==> config.mk <==
export PLATFORM = asap7
export DESIGN_NAME = alu_sequencer_flat
export DESIGN_NICKNAME = d
export VERILOG_FILES = /design/src/rtl/alu_sequencer_if.sv /design/src/rtl/alu_sequencer.sv /design/src/flat_wrapper.sv
export SDC_FILE = /design/constraint.sdc
export NUM_CORES = 1
export LEC_CHECK = 0
export BUFFER_PORTS_ARGS = -buffer_cell BUFx4_ASAP7_75t_R
export CAP_MARGIN = 30
export CORE_MARGIN = 1
export CORE_UTILIZATION = 30
export CORNER = TC
export CTS_BUF_LIST = BUFx4_ASAP7_75t_R
export CTS_CLUSTER_DIAMETER = 40
export DETAILED_ROUTE_END_ITERATION = 10
export SLEW_MARGIN = 20
export SYNTH_ARGS = -nofsm -noshare
export SYNTH_HDL_FRONTEND = slang
export SYNTH_SLANG_ARGS = --single-unit
==> constraint.sdc <==
# times in ps, capacitances in fF
create_clock -name clk -period 200 [get_ports clk]
set_input_delay 0 -clock clk [delete_from_list [all_inputs] [get_ports clk]]
set_output_delay 0 -clock clk [all_outputs]
set_load 2 [all_outputs]
==> src/rtl/alu_sequencer_if.sv <==
`default_nettype none
//------------------------------------------------------------------------------
//  Module      : alu_sequencer_if
//  Description : Bundle of the instruction handshake, the registered ALU
//                operand/select bus, the ALU result return path, the
//                retirement status outputs and the debug register-file port.
//                The master modport is the sequencer itself; the slave
//                modport is its environment (instruction source plus the
//                combinational ALU).
//  Signals     : instr_valid/instr/instr_ready - instruction handshake
//                alu_a/alu_b/alu_sel            - operands and select to ALU
//                alu_result/alu_zero            - ALU outputs back in
//                done/err                       - one-cycle retire pulses
//                result/zero_flag               - last write-back status
//                dbg_addr/dbg_data              - debug register-file read
//  Revision    : 1.0 - initial release
//------------------------------------------------------------------------------
interface alu_sequencer_if;
    logic        instr_valid;
    logic [12:0] instr;
    logic        instr_ready;
    logic [3:0]  alu_a;
    logic [3:0]  alu_b;
    logic [2:0]  alu_sel;
    logic [3:0]  alu_result;
    logic        alu_zero;
    logic        done;
    logic        err;
    logic [3:0]  result;
    logic        zero_flag;
    logic [1:0]  dbg_addr;
    logic [3:0]  dbg_data;

    modport master (
        input  instr_valid, instr, alu_result, alu_zero, dbg_addr,
        output instr_ready, alu_a, alu_b, alu_sel, done, err,
               result, zero_flag, dbg_data
    );

    modport slave (
        output instr_valid, instr, alu_result, alu_zero, dbg_addr,
        input  instr_ready, alu_a, alu_b, alu_sel, done, err,
               result, zero_flag, dbg_data
    );
endinterface
`default_nettype wire

==> src/rtl/alu_sequencer.sv <==
`default_nettype none
//------------------------------------------------------------------------------
//  Module      : alu_sequencer
//  Description : Multicycle issue controller for an external 4-bit
//                combinational ALU. Accepts one instruction per handshake in
//                IDLE, presents registered operands/select during EXEC,
//                writes the ALU result (or LDI immediate) back into a
//                4 x 4-bit register file at the end of EXEC, and pulses
//                done (plus err for illegal opcodes) in DONE.
//  Ports       : clk  - system clock, rising edge
//                rst  - asynchronous active-high reset
//                bus  - alu_sequencer_if master modport (handshake, ALU bus,
//                       status and debug read)
//  Revision    : 1.0 - initial release
//------------------------------------------------------------------------------
module alu_sequencer (
    input  wire logic           clk,
    input  wire logic           rst,
    alu_sequencer_if.master     bus
);

    // FSM encoding
    localparam logic [1:0] c_S_IDLE = 2'd0;
    localparam logic [1:0] c_S_EXEC = 2'd1;
    localparam logic [1:0] c_S_DONE = 2'd2;

    // Opcodes that need special handling; 000..100 go straight to the ALU
    localparam logic [2:0] c_OP_SHIFT = 3'b100;
    localparam logic [2:0] c_OP_LDI   = 3'b101;
    localparam logic [2:0] c_SEL_NOP  = 3'b000;

    logic [1:0] r_state;
    logic [1:0] w_state_next;

    logic       w_ready;
    logic       w_done;
    logic       w_err;
    logic       w_accept;

    // Fields of the incoming instruction
    logic [2:0] w_in_op;
    logic [1:0] w_in_rd;
    logic [1:0] w_in_rs;
    logic [1:0] w_in_rt;
    logic [3:0] w_in_imm;
    logic       w_in_is_alu;

    // Latched instruction fields; source indices are consumed at accept
    logic [2:0] r_op;
    logic [1:0] r_rd;
    logic [3:0] r_imm;
    logic       w_op_is_alu;
    logic       w_op_is_ldi;
    logic       w_op_illegal;

    logic [3:0] r_rf [0:3];
    logic [3:0] r_alu_a;
    logic [3:0] r_alu_b;
    logic [2:0] r_alu_sel;
    logic [3:0] r_result;
    logic       r_zero_flag;

    assign w_in_op  = bus.instr[12:10];
    assign w_in_rd  = bus.instr[9:8];
    assign w_in_rs  = bus.instr[7:6];
    assign w_in_rt  = bus.instr[5:4];
    assign w_in_imm = bus.instr[3:0];

    // ADD, SUB, AND, XOR and SHIFT occupy 000..100
    assign w_in_is_alu  = (w_in_op <= c_OP_SHIFT);
    assign w_op_is_alu  = (r_op <= c_OP_SHIFT);
    assign w_op_is_ldi  = (r_op == c_OP_LDI);
    assign w_op_illegal = r_op[2] & r_op[1];

    assign w_accept = bus.instr_valid & w_ready;

    //--------------------------------------------------------------------------
    // FSM state register
    //--------------------------------------------------------------------------
    always_ff @(posedge clk or posedge rst) begin
        if (rst) begin
            r_state <= c_S_IDLE;
        end else begin
            r_state <= w_state_next;
        end
    end

    //--------------------------------------------------------------------------
    // FSM next state and control outputs
    //--------------------------------------------------------------------------
    always_comb begin
        w_state_next = r_state;
        w_ready      = 1'b0;
        w_done       = 1'b0;
        w_err        = 1'b0;
        case (r_state)
            c_S_IDLE: begin
                w_ready = 1'b1;
                if (bus.instr_valid) begin
                    w_state_next = c_S_EXEC;
                end
            end
            c_S_EXEC: begin
                w_state_next = c_S_DONE;
            end
            c_S_DONE: begin
                w_done       = 1'b1;
                w_err        = w_op_illegal;
                w_state_next = c_S_IDLE;
            end
            default: begin
                w_state_next = c_S_IDLE;
            end
        endcase
    end

    //--------------------------------------------------------------------------
    // Instruction latch, operand registers and write-back
    //--------------------------------------------------------------------------
    always_ff @(posedge clk or posedge rst) begin
        if (rst) begin
            r_op        <= 3'b000;
            r_rd        <= 2'd0;
            r_imm       <= 4'd0;
            r_alu_a     <= 4'd0;
            r_alu_b     <= 4'd0;
            r_alu_sel   <= c_SEL_NOP;
            r_result    <= 4'd0;
            r_zero_flag <= 1'b0;
            for (int i = 0; i < 4; i++) begin
                r_rf[i] <= 4'd0;
            end
        end else begin
            if (w_accept) begin
                r_op    <= w_in_op;
                r_rd    <= w_in_rd;
                r_imm   <= w_in_imm;
                // Sources are read here, so rd==rs/rt sees the old value
                r_alu_a <= r_rf[w_in_rs];
                r_alu_b <= r_rf[w_in_rt];
                // Only real ALU ops drive a meaningful select
                r_alu_sel <= w_in_is_alu ? w_in_op : c_SEL_NOP;
            end

            // Write-back on the edge that leaves EXEC; illegal ops skip it
            if (r_state == c_S_EXEC) begin
                if (w_op_is_alu) begin
                    r_rf[r_rd]  <= bus.alu_result;
                    r_result    <= bus.alu_result;
                    r_zero_flag <= bus.alu_zero;
                end else if (w_op_is_ldi) begin
                    r_rf[r_rd]  <= r_imm;
                    r_result    <= r_imm;
                    r_zero_flag <= (r_imm == 4'd0);
                end
            end
        end
    end

    //--------------------------------------------------------------------------
    // Outputs
    //--------------------------------------------------------------------------
    assign bus.instr_ready = w_ready;
    assign bus.alu_a       = r_alu_a;
    assign bus.alu_b       = r_alu_b;
    assign bus.alu_sel     = r_alu_sel;
    assign bus.done        = w_done;
    assign bus.err         = w_err;
    assign bus.result      = r_result;
    assign bus.zero_flag   = r_zero_flag;
    assign bus.dbg_data    = r_rf[bus.dbg_addr];

endmodule
`default_nettype wire

==> src/flat_wrapper.sv <==
// flat-port wrapper written by rule: the top's interface ports become plain ports
module alu_sequencer_flat 
  (clk, rst, bus_instr_valid, bus_instr, bus_alu_result, bus_alu_zero, bus_dbg_addr, bus_instr_ready, bus_alu_a, bus_alu_b, bus_alu_sel, bus_done, bus_err, bus_result, bus_zero_flag, bus_dbg_data);
  alu_sequencer_if bus_i ();
  input  wire logic clk;
  input  wire logic rst;
  input wire logic [$bits(bus_i.instr_valid)-1:0] bus_instr_valid;
  input wire logic [$bits(bus_i.instr)-1:0] bus_instr;
  input wire logic [$bits(bus_i.alu_result)-1:0] bus_alu_result;
  input wire logic [$bits(bus_i.alu_zero)-1:0] bus_alu_zero;
  input wire logic [$bits(bus_i.dbg_addr)-1:0] bus_dbg_addr;
  output wire logic [$bits(bus_i.instr_ready)-1:0] bus_instr_ready;
  output wire logic [$bits(bus_i.alu_a)-1:0] bus_alu_a;
  output wire logic [$bits(bus_i.alu_b)-1:0] bus_alu_b;
  output wire logic [$bits(bus_i.alu_sel)-1:0] bus_alu_sel;
  output wire logic [$bits(bus_i.done)-1:0] bus_done;
  output wire logic [$bits(bus_i.err)-1:0] bus_err;
  output wire logic [$bits(bus_i.result)-1:0] bus_result;
  output wire logic [$bits(bus_i.zero_flag)-1:0] bus_zero_flag;
  output wire logic [$bits(bus_i.dbg_data)-1:0] bus_dbg_data;
  assign bus_i.instr_valid = bus_instr_valid;
  assign bus_i.instr = bus_instr;
  assign bus_i.alu_result = bus_alu_result;
  assign bus_i.alu_zero = bus_alu_zero;
  assign bus_i.dbg_addr = bus_dbg_addr;
  assign bus_instr_ready = bus_i.instr_ready;
  assign bus_alu_a = bus_i.alu_a;
  assign bus_alu_b = bus_i.alu_b;
  assign bus_alu_sel = bus_i.alu_sel;
  assign bus_done = bus_i.done;
  assign bus_err = bus_i.err;
  assign bus_result = bus_i.result;
  assign bus_zero_flag = bus_i.zero_flag;
  assign bus_dbg_data = bus_i.dbg_data;
  alu_sequencer u_core (.clk(clk), .rst(rst), .bus(bus_i));
endmodule
==> impl_metrics.tcl, run 1 <==
set metrics [dict create \
    num_vias 2716 \
    ys_ff_latch 43 \
    synth-seq-area-share_pct 46.7 \
    globalplace.congestion 0.558 \
    worst_slew_pin_slew_ps 133 \
    min_path_cells 5 \
    cts.sinks 43 \
    path_clk_slew_ps 27 \
    portBuffers 45 \
    outcome "complete, but fails checks" \
    rrSetupSlack_ps -19 \
    synth_most_common_cell "NAND2x1" \
    synthAdderAreaFrac_pct 0 \
    multi_input_area_um2 15.6 \
    overflow 0 \
    antenna_cells 0 \
    fin_total_pwr_uw 1290 \
    crit_arrival_ps 261 \
    seqPwrFrac_pct 36.0 \
    p_leak_uw 0.0368 \
    finalSetupTns_ps -677 \
    wl_um 750 \
    seq_area_um2 16.3 \
    synth.area.top_cells "DFFASRHQNx1 (47%), NAND2x1 (12%), OA21x2 (11%), OA211x2 (6.7%), INVx1 (4.5%)" \
    drc 0 \
    final-instance-count-excl-fill 482 \
    worstHoldStart "bus_instr[11]" \
    combinationalPowerShare_pct 52.9 \
    final_hold_viol_count 0 \
    period_share_pct 110 \
    grt_max_degree 44 \
    synth_ff_type "DFFASRHQNx1" \
    synth_cells 254 \
    root_buffer "BUFx4" \
    fin_skew_ps 3.56 \
    cts_htree_levels 2 \
    final_area_um2 49.5 \
    dieArea_um2 163 \
    finalCriticalPeriod_ps 219 \
    clk_path_buf_depth 2 \
    max_cap_violations 0 \
    max-vdd-ir-drop_v 0.00869 \
    power_switching_uw 450 \
    initial_core_util_pct 30.8 \
    cts_buffers 5 \
    rows 39 \
    first_global_vias 2626 \
    p_int_uw 845 \
    async_flop_share_pct 100 \
    nFillCells 594 \
    r2r_end "u_core.bus.zero_flag" \
    rsz0062_at_grt "yes" \
    cp-end-kind "flop" \
    synth_warnings 1 \
    netlist.area_leader.share_pct 46.7 \
    post-place-ws_ps -28.4 \
    reg2regPathDepth 5 \
    fin_nets 426 \
    ant_nets 0 \
    rr_startpoint "u_core.r_state[0]" \
    fin_ws_ps -19.4 \
    ys_types 24 \
    hold_class "primary input to flop" \
    cts_tree "built" \
    drtIter0Drc 75 \
    first_pass_iters 3 \
    start_kind "flop" \
    worst_ep_required_time_ps 242 \
    switching_share_pct 34.7 \
    ios 46 \
    syn_area_per_cell_um2 0.137 \
    critical_path_peak_fanout 9 \
    fmax_mhz 4560 \
    synth-xor-area-share_pct 0 \
    setup_violations 48 \
    hpwlAfterDp_um 529 \
    pwr-share-clk_pct 11.1 \
    synthesis.area_um2 34.9 \
    clock_latency_ps 58 \
    yosysTopAreaCell "DFFASRHQNx1" \
    drive_gt1_share_pct 49.3 \
    core_um2 113 \
    grt_pass1_wl_um 1230 \
    via_per_inst 5.63 \
    die_h_um 12.8 \
    critPathKind "flop to flop" \
    place_area_um2 44.2 \
    wire_per_inst_um 1.56 \
    die_w_um 12.8 \
    dp.cells 423 \
    violations "negative setup slack" \
    synth_compound_area_share_pct 22.5 \
    synth_simple_gate_area_share_pct 21.3 \
    synthTopCellsByCount "NAND2x1 (48), DFFASRHQNx1 (43), OA21x2 (38)" \
    holdPathEnd "u_core.bus.alu_sel[2]" \
    syn_to_final_growth_pct 41.8 \
    drv_slew 0 \
    synth_comb_area_leader "compound AO/OA/AOI/OAI gates" \
    maxSlewHeadroom_pct 58.5 \
    power_density_nw_per_um2 26200 \
    grt_use_total_pct 5.74 \
]
==> through the flow <==
stage          hold WS, ps  utilization (%)
4_1_cts              0.927             43.5
6_report              1.55             43.7
3_3_place_gp          34.6             39.1
2_1_floorplan         9.66                -
5_1_grt              0.268             43.7
3_5_place_dp          34.8             39.1
==> registers in the layout (all words and copies together) (netlist names) <==
signal	flops
u_core.bus.alu_a	4
u_core.bus.alu_b	4
u_core.bus.alu_sel	3
u_core.bus.result	4
u_core.bus.zero_flag	1
u_core.r_imm	4
u_core.r_op	3
u_core.r_rd	2
u_core.r_rf	16
u_core.r_state	2
==> final cells by class <==
class | count | area share, %
Timing Repair Buffer | 115 | 22.2
Tap cell | 78 | 4.60
Clock buffer | 5 | 1.03
Clock inverter | 3 | 0.471
Sequential cell | 43 | 32.9
Inverter | 37 | 3.42
Tie cell | 43 | 3.80
Multi-Input combinational cell | 158 | 31.6
==> power groups by stage <==
stage / registers [uW] / logic (uW) / clock network [uW]
floorplan: 486 / 407 / 0
global placement: 501 / 545 / 0
detailed placement: 501 / 551 / 0
CTS: 465 / 680 / 146
global route: 474 / 718 / 153
finish: 466 / 685 / 143
==> kinds of logic (layout without fill, tap and decap cells) <==
family,Yosys count,after routing
buffers and inverters,53,160
and+or+nand+nor,81,81
DFF,43,43
AOI/OAI and AO/OA,76,77
other,1,43
==> repair_timing <==
| action | in CTS | in global routing |
|---|---|---|
| cloned | 1 | 0 |
| setup buffers | 23 | 1 |
| setup endpoints to repair | 47 | 48 |
| hold buffers | 26 | 0 |
| resized for setup | 13 | 3 |
| pin swaps | 16 | 6 |
| hold endpoints to repair | 70 | 0 |
==> cell usage in the layout (no fill, tap or decap), drive strengths merged <==
| cell | instances |
|---|---|
| AND2 | 2 |
| AND3 | 3 |
| AND5 | 1 |
| AO21 | 17 |
| AOI21 | 1 |
| BUF | 120 |
| DFFASRHQN | 43 |
| INV | 40 |
| NAND2 | 49 |
| NOR2 | 10 |
| OA21 | 38 |
| OA211 | 20 |
| OAI21 | 1 |
| OR2 | 2 |
| OR3 | 9 |
| OR4 | 1 |
| OR5 | 4 |
| TIEHI | 43 |
==> worst max-delay path, stage by stage, from the launching register on <==
cell	delay, ps
DFFASRHQNx1	83
BUFx3	31
OR3x1	29
BUFx6f	23
NAND2x1	12
OA21x2	23
==> layer usage <==
metal	vias up	wire (um)	GRT usage, %
M1	1089	-	-
M2	1484	286	12.7
M3	122	390	12.2
M4	21	60	2.02
M5	0	12	1.03
M6	0	0	0
M7	-	0	0
==> worst max-delay path by stage <==
stage               slack (ps)  cells after the start               from                    to
global route               -25                      5  u_core.r_state[0]  u_core.bus.result[3]
detailed placement         -28                      5     u_core.r_op[2]       u_core.r_rf[14]
global placement           -26                      5     u_core.r_op[2]        u_core.r_rf[1]
floorplan                  -18                      5     u_core.r_op[2]       u_core.r_rf[10]
finish                     -19                      5  u_core.r_state[0]  u_core.bus.zero_flag
CTS                        -19                      5  u_core.r_state[0]  u_core.bus.result[3]
Note: power is estimated with default switching activity, not from simulation.
==> run 2: changes to the inputs <==
--- a/config.mk
+++ b/config.mk
@@ -5,6 +5,7 @@
 export SDC_FILE = /design/constraint.sdc
 export NUM_CORES = 1
 export LEC_CHECK = 0
+export ABC_AREA = 1
 export BUFFER_PORTS_ARGS = -buffer_cell BUFx4_ASAP7_75t_R
 export CAP_MARGIN = 30
 export CORE_MARGIN = 1
==> run 2 against run 1 <==
Compared with the run above: the run ends with negative hold slack, negative setup slack unresolved; clock power grew 3%; worst hold slack lost 2.7 ps; power grew 6.0%; first-iteration DRC count shrank 23%; maximum frequency grew 4.3%; cell area grew 13%; die area grew 11%; largest cell class is now multi-input gates; highest routed layer unchanged.
==> impl_metrics.tcl, run 2 <==
set metrics [dict create \
    max_stage_delay_ps 68 \
    rr_startpoint "u_core.r_state[0]" \
    cp.depth 5 \
    clock_latency_ps 58 \
    synth_warnings 1 \
    top_register "u_core.r_rf" \
    die_h_um 13.4 \
    cp_slowest_cell "DFFASRHQNx1" \
    first_pass_iters 3 \
    async_flop_share_pct 100 \
    worst_ep_required_time_ps 242 \
    violations "negative hold slack, negative setup slack" \
    fmax_mhz 4750 \
    ant_nets 0 \
    ys_ff_latch 43 \
    fin_hold_ws_ps -1.15 \
    drtIter0Drc 58 \
    period_share_pct 105 \
    largest_reg_flops 16 \
    overflow 0 \
    start_kind "flop" \
    max_cap_violations 0 \
    fin_total_pwr_uw 1370 \
    reg2regPathDepth 5 \
    drv_slew 0 \
    rsz0062_at_grt "yes" \
    final_hold_viol_count 2 \
    cts_tree "built" \
    crit_top_cell "BUFx3" \
    grt_pass1_wl_um 1420 \
    crit_buf_inv 2 \
    via_per_inst 5.52 \
    dieArea_um2 181 \
    grt_use_total_pct 6.33 \
    rrSetupSlack_ps -10 \
    wire_per_inst_um 1.62 \
    path_clk_slew_ps 26 \
    post-place-ws_ps -11.1 \
    power_density_nw_per_um2 24500 \
    globalplace.congestion 0.527 \
    cts_buffers 5 \
    portBuffers 45 \
    cp-end-kind "flop" \
    root_buffer "BUFx4" \
    synth_cells 300 \
    ys_types 20 \
    drc 0 \
    synthesis.area_um2 39.3 \
    synth_ff_type "DFFASRHQNx1" \
    syn_to_final_growth_pct 42.7 \
    hold_class "primary input to asynchronous set/reset pin" \
    crit_start "u_core.r_state[0]" \
    worst_slew_pin_slew_ps 148 \
    finish.utilization_pct 43.4 \
    drive_gt1_share_pct 39.1 \
    rows 42 \
    synthTopCellsByCount "INVx1 (53), DFFASRHQNx1 (43), NAND2x1 (38), OAI21x1 (38), AOI21x1 (29)" \
    setup_violations 38 \
    die_w_um 13.4 \
    fin_nets 488 \
    grt_max_degree 44 \
    cts_htree_levels 2 \
    hpwlAfterDp_um 643 \
    fin_skew_ps 3.87 \
    cp_cell_sequence "BUFx3, NAND3x2, BUFx3, AND2x2, AO21x1" \
    synth-seq-area-share_pct 41.5 \
    antenna_cells 0 \
    wl_um 892 \
    critical_path_peak_fanout 7 \
    cts.sinks 43 \
    finalSetupTns_ps -162 \
    clk_path_buf_depth 2 \
    r2r_end "u_core.r_rd[0]" \
    core_um2 129 \
    layout_commonest_cell "INVx1" \
    synth.area.top_cells "DFFASRHQNx1 (41%), OAI21x1 (11%), AOI21x1 (8.6%), NAND2x1 (8.5%), AO21x1 (6.2%)" \
    ios 46 \
    max-vdd-ir-drop_v 0.00479 \
    initial_core_util_pct 30.4 \
    p_leak_uw 0.0404 \
    critPathKind "flop to flop" \
    endpoint "u_core.r_rd[0]" \
    crit_family "flip-flops" \
    first_global_vias 2883 \
    layout_common_cells "INVx1 (48), BUFx4 (46), DFFASRHQNx1 (43), TIEHIx1 (43)" \
    yosysTopAreaCell "DFFASRHQNx1" \
    syn_area_per_cell_um2 0.131 \
    outcome "complete, but fails checks" \
    crit_arrival_ps 252 \
    num_vias 3037 \
    maxSlewHeadroom_pct 53.8 \
    fin_ws_ps -10.4 \
    synth_most_common_cell "INVx1" \
    netlist.area_leader.share_pct 41.5 \
    finalCriticalPeriod_ps 210 \
]
[run 2: changes by cell type after synthesis, sizes merged, moves of 9 or more]
| cell | change |
|---|---|
| AOI21 | +28 |
| OAI21 | +37 |
| AND2 | +19 |
| NOR2 | +14 |
| OA21 | -38 |
| AO21 | +12 |
| INV | +22 |
| OR3 | -9 |
| OA211 | -20 |
[run 2: cell families after synthesis]
family,synth area share [%]
simple gates,21.2
other cells,0.111
compound gates,27.6
flops,41.5
buf+inv,9.61
[run 2: how the worst min path moves through the flow]
stage                                 to  slack, ps  cells after the start
floorplan           u_core.bus.zero_flag          7                      2
global placement         u_core.r_imm[2]         32                      2
detailed placement       u_core.r_imm[0]         32                      2
CTS                       u_core.r_rd[0]        0.2                      4
global route        u_core.bus.zero_flag        0.4                      5
finish               u_core.bus.alu_b[2]         -1                      4
[run 2: report_power, final]
| part | leakage (uW) | internal (uW) | total (uW) | switching (uW) |
|---|---|---|---|---|
| Sequential | 0.00758 | 384 | 449 | 64.4 |
| Clock | 0.000887 | 64.2 | 147 | 82.3 |
| Combinational | 0.0319 | 355 | 777 | 422 |
[run 2: per-layer routing]
metal | global-route usage, % | wire, um | part of all wire [%] | vias up
M6 | 0 | 0 | 0 | 0
M3 | 12.6 | 439 | 49 | 140
M7 | 0 | 0 | 0 | -
M4 | 2.09 | 71 | 8.0 | 25
M1 | - | - | - | 1222
M5 | 1.83 | 21 | 2.4 | 0
M2 | 14.3 | 359 | 40 | 1650
[run 2: final cells by class]
type,instances,area (um^2)
clock inverters,1,0.0583
multi-input cells,188,20.0
tie cells,43,1.88
well taps,84,2.45
inverters,59,2.81
clock buffers,7,0.714
flip-flops and latches,43,16.3
fillers,682,73.1
repair buffers,125,11.9
[run 2: worst register-to-register path, stage by stage (launching register included)]
cell         delay, ps
DFFASRHQNx1         68
BUFx3               31
NAND3x2             32
BUFx3               30
AND2x2              20
AO21x1              15
[run 2: through the flow]
stage / cells / instance area [um^2]
final: 550 / 56.1
after global routing: 550 / 56.1
after CTS: 542 / 55.0
after detailed placement: 480 / 49.1
after global placement: 480 / 49.1
after floorplan: 342 / 41.4
[run 2: repair_timing]
item / 4_1_cts / 5_1_grt
resized for setup: 26 / 12
setup buffers: 16 / 5
hold endpoints to repair: 81 / 2
hold buffers: 36 / 2
setup endpoints to repair: 43 / 48
pin swaps: 3 / 6
cloned: 2 / 1
==> run 3: changes to the inputs <==
==> constraint.sdc (replaced) <==
# times in ps, capacitances in fF
create_clock -name clk -period 220 [get_ports clk]
set_input_delay 0 -clock clk [delete_from_list [all_inputs] [get_ports clk]]
set_output_delay 0 -clock clk [all_outputs]
set_load 2 [all_outputs]
==> run 3 against run 2 <==
Compared with the run above: the run now ends clean; highest routed layer unchanged; clock power is 14% lower; power is 14% lower; via count is 3.4% lower; die area stayed put; cell count is 3.1% lower; sequential cell count stayed put.
==> impl_metrics.tcl, run 3 (synthesized netlist as in run 2, its figures left out) <==
set metrics [dict create \
    outcome "completed" \
    crit_arrival_ps 250 \
    max_stage_delay_ps 71 \
    drv_slew 0 \
    drtIter0Drc 59 \
    m4_usage_pct 1.89 \
    top_register "u_core.r_rf" \
    path_clk_slew_ps 25 \
    dieArea_um2 181 \
    place_area_um2 48.4 \
    grt_use_total_pct 5.91 \
    cts_buffers 5 \
    final-instance-count-excl-fill 533 \
    cp_cell_sequence "BUFx6f, INVx3, NOR2x2, NAND2x2, BUFx3, OAI21x1, OAI21x1" \
    ant_nets 0 \
    period_share_pct 96.4 \
    rr_startpoint "u_core.r_state[1]" \
    core_um2 129 \
    p_leak_uw 0.0360 \
    start_kind "flop" \
    hold_class "primary input to flop" \
    drc 0 \
    busiest_layer "M2" \
    clock_latency_ps 58 \
    critical_path_peak_fanout 5 \
    grt_util_m3_pct 12.1 \
    via_per_inst 5.50 \
    crit_start "u_core.r_state[1]" \
    syn_to_final_growth_pct 35.3 \
    use_m2_pct 13.4 \
    die_h_um 13.4 \
    crit_top_cell "OAI21x1" \
    hpwlAfterDp_um 619 \
    wire_per_inst_um 1.57 \
    max-vdd-ir-drop_v 0.00414 \
    root_buffer "BUFx4" \
    cts_tree "built" \
    initial_core_util_pct 30.4 \
    globalplace.congestion 0.538 \
    layout_common_cells "INVx1 (53), BUFx4 (49), DFFASRHQNx1 (43), TIEHIx1 (43)" \
    cp_slowest_cell "DFFASRHQNx1" \
    drive_gt1_share_pct 33.6 \
    worst_slew_pin_slew_ps 153 \
    grt_max_degree 44 \
    grt_pass1_wl_um 1350 \
    maxSlewHeadroom_pct 52.1 \
    largest_reg_flops 16 \
    first_pass_iters 3 \
    fin_skew_ps 4.61 \
    wl_um 835 \
    num_vias 2934 \
    cp-end-kind "flop" \
    setup_violations 0 \
    finalCriticalPeriod_ps 212 \
    fin_total_pwr_uw 1180 \
    ios 46 \
    die_w_um 13.4 \
    final_area_um2 53.2 \
    rsz0062_at_grt "no" \
    first_global_vias 2781 \
    fin_nets 471 \
    power_density_nw_per_um2 22200 \
    cts.sinks 43 \
    cts_htree_levels 2 \
    worstHoldStart "bus_instr[10]" \
    max_cap_violations 0 \
    final_hold_viol_count 0 \
    clk_path_buf_depth 2 \
    antenna_cells 0 \
    overflow 0 \
    fmax_mhz 4720 \
    rows 42 \
    portBuffers 45 \
    dp.cells 474 \
    worst_ep_required_time_ps 258 \
    layout_commonest_cell "INVx1" \
    critPathKind "flop to flop" \
]
## run 3: cell count changes in the layout (fill, tap and decap cells not counted), moves of 3 or more
cell | previous run | this run
NAND2x1 | 34 | 38
NOR2x2 | 8 | 3
AND2x2 | 17 | 21
NAND2x2 | 8 | 4
BUFx3 | 30 | 21
INVx1 | 48 | 53
INVx2 | 8 | 5
BUFx4f | 5 | 1
BUFx6f | 13 | 5
AND2x4 | 4 | 0
NOR2x1 | 16 | 21
BUFx4 | 46 | 49
## run 3: area by class of cell
cell class / count / area (um^2)
clock inverters: 3 / 0.233
flip-flops and latches: 43 / 16.3
multi-input cells: 188 / 19.2
fillers: 685 / 76.0
tie cells: 43 / 1.88
clock buffers: 5 / 0.510
repair buffers: 108 / 9.87
inverters: 59 / 2.70
well taps: 84 / 2.45
## run 3: repair_timing
| item | CTS | global route |
|---|---|---|
| hold buffers | 34 | 3 |
| setup buffers | 7 | 7 |
| pin swaps | 2 | 0 |
| resized for setup | 1 | 3 |
| setup endpoints to repair | 5 | 13 |
| hold endpoints to repair | 64 | 3 |
## run 3: critical path: cells and delay by family, from the launching register on
| kind | cells | cell delay, ps |
|---|---|---|
| and+or+nand+nor | 2 | 30 |
| buffers and inverters | 3 | 66 |
| DFF | 1 | 71 |
| AOI/OAI and AO/OA | 2 | 23 |
## run 3: routing by layer
metal  up-vias  share of wire, %  routed length [um]
M1        1187                 -                   -
M2        1588                38                 321
M3         136                51                 428
M4          23               8.1                  68
M5           0               2.0                  17
M6           0                 0                   0
M7           -                 0                   0
## run 3: where the power goes
group	total (uW)	internal, uW	leakage (uW)	switching (uW)
sequential	409	349	0.00758	60.2
clock	127	46.9	0.000853	80.2
combinational	643	289	0.0276	354
## run 3: final timing paths
path | endpoint | slack (ps) | depth (start not counted)
setup / recovery | u_core.r_rf[10] | 8 | 7
setup reg to reg | u_core.r_rf[10] | 8 | 7
min in group asynchronous | u_core.bus.alu_b[1] | 15 | 5
hold / removal | u_core.bus.alu_sel[2] | 3 | 5
max in group asynchronous | u_core.r_rf[14] | 157 | 5
hold reg to reg | u_core.bus.alu_b[0] | 70 | 2
## run 3: per-stage QoR
stage | util (%) | hold WS (ps) | TNS (ps) | worst slack, ps
global placement | 37.4 | 32.1 | 0 | 8.89
global route | 41.2 | 1.91 | 0 | 1.14
CTS | 40.5 | 0.213 | 0 | 0.694
finish | 41.2 | 2.60 | 0 | 7.92
detailed placement | 37.4 | 32.5 | 0 | 6.09
floorplan | - | 7.46 | -26.8 | -3.35
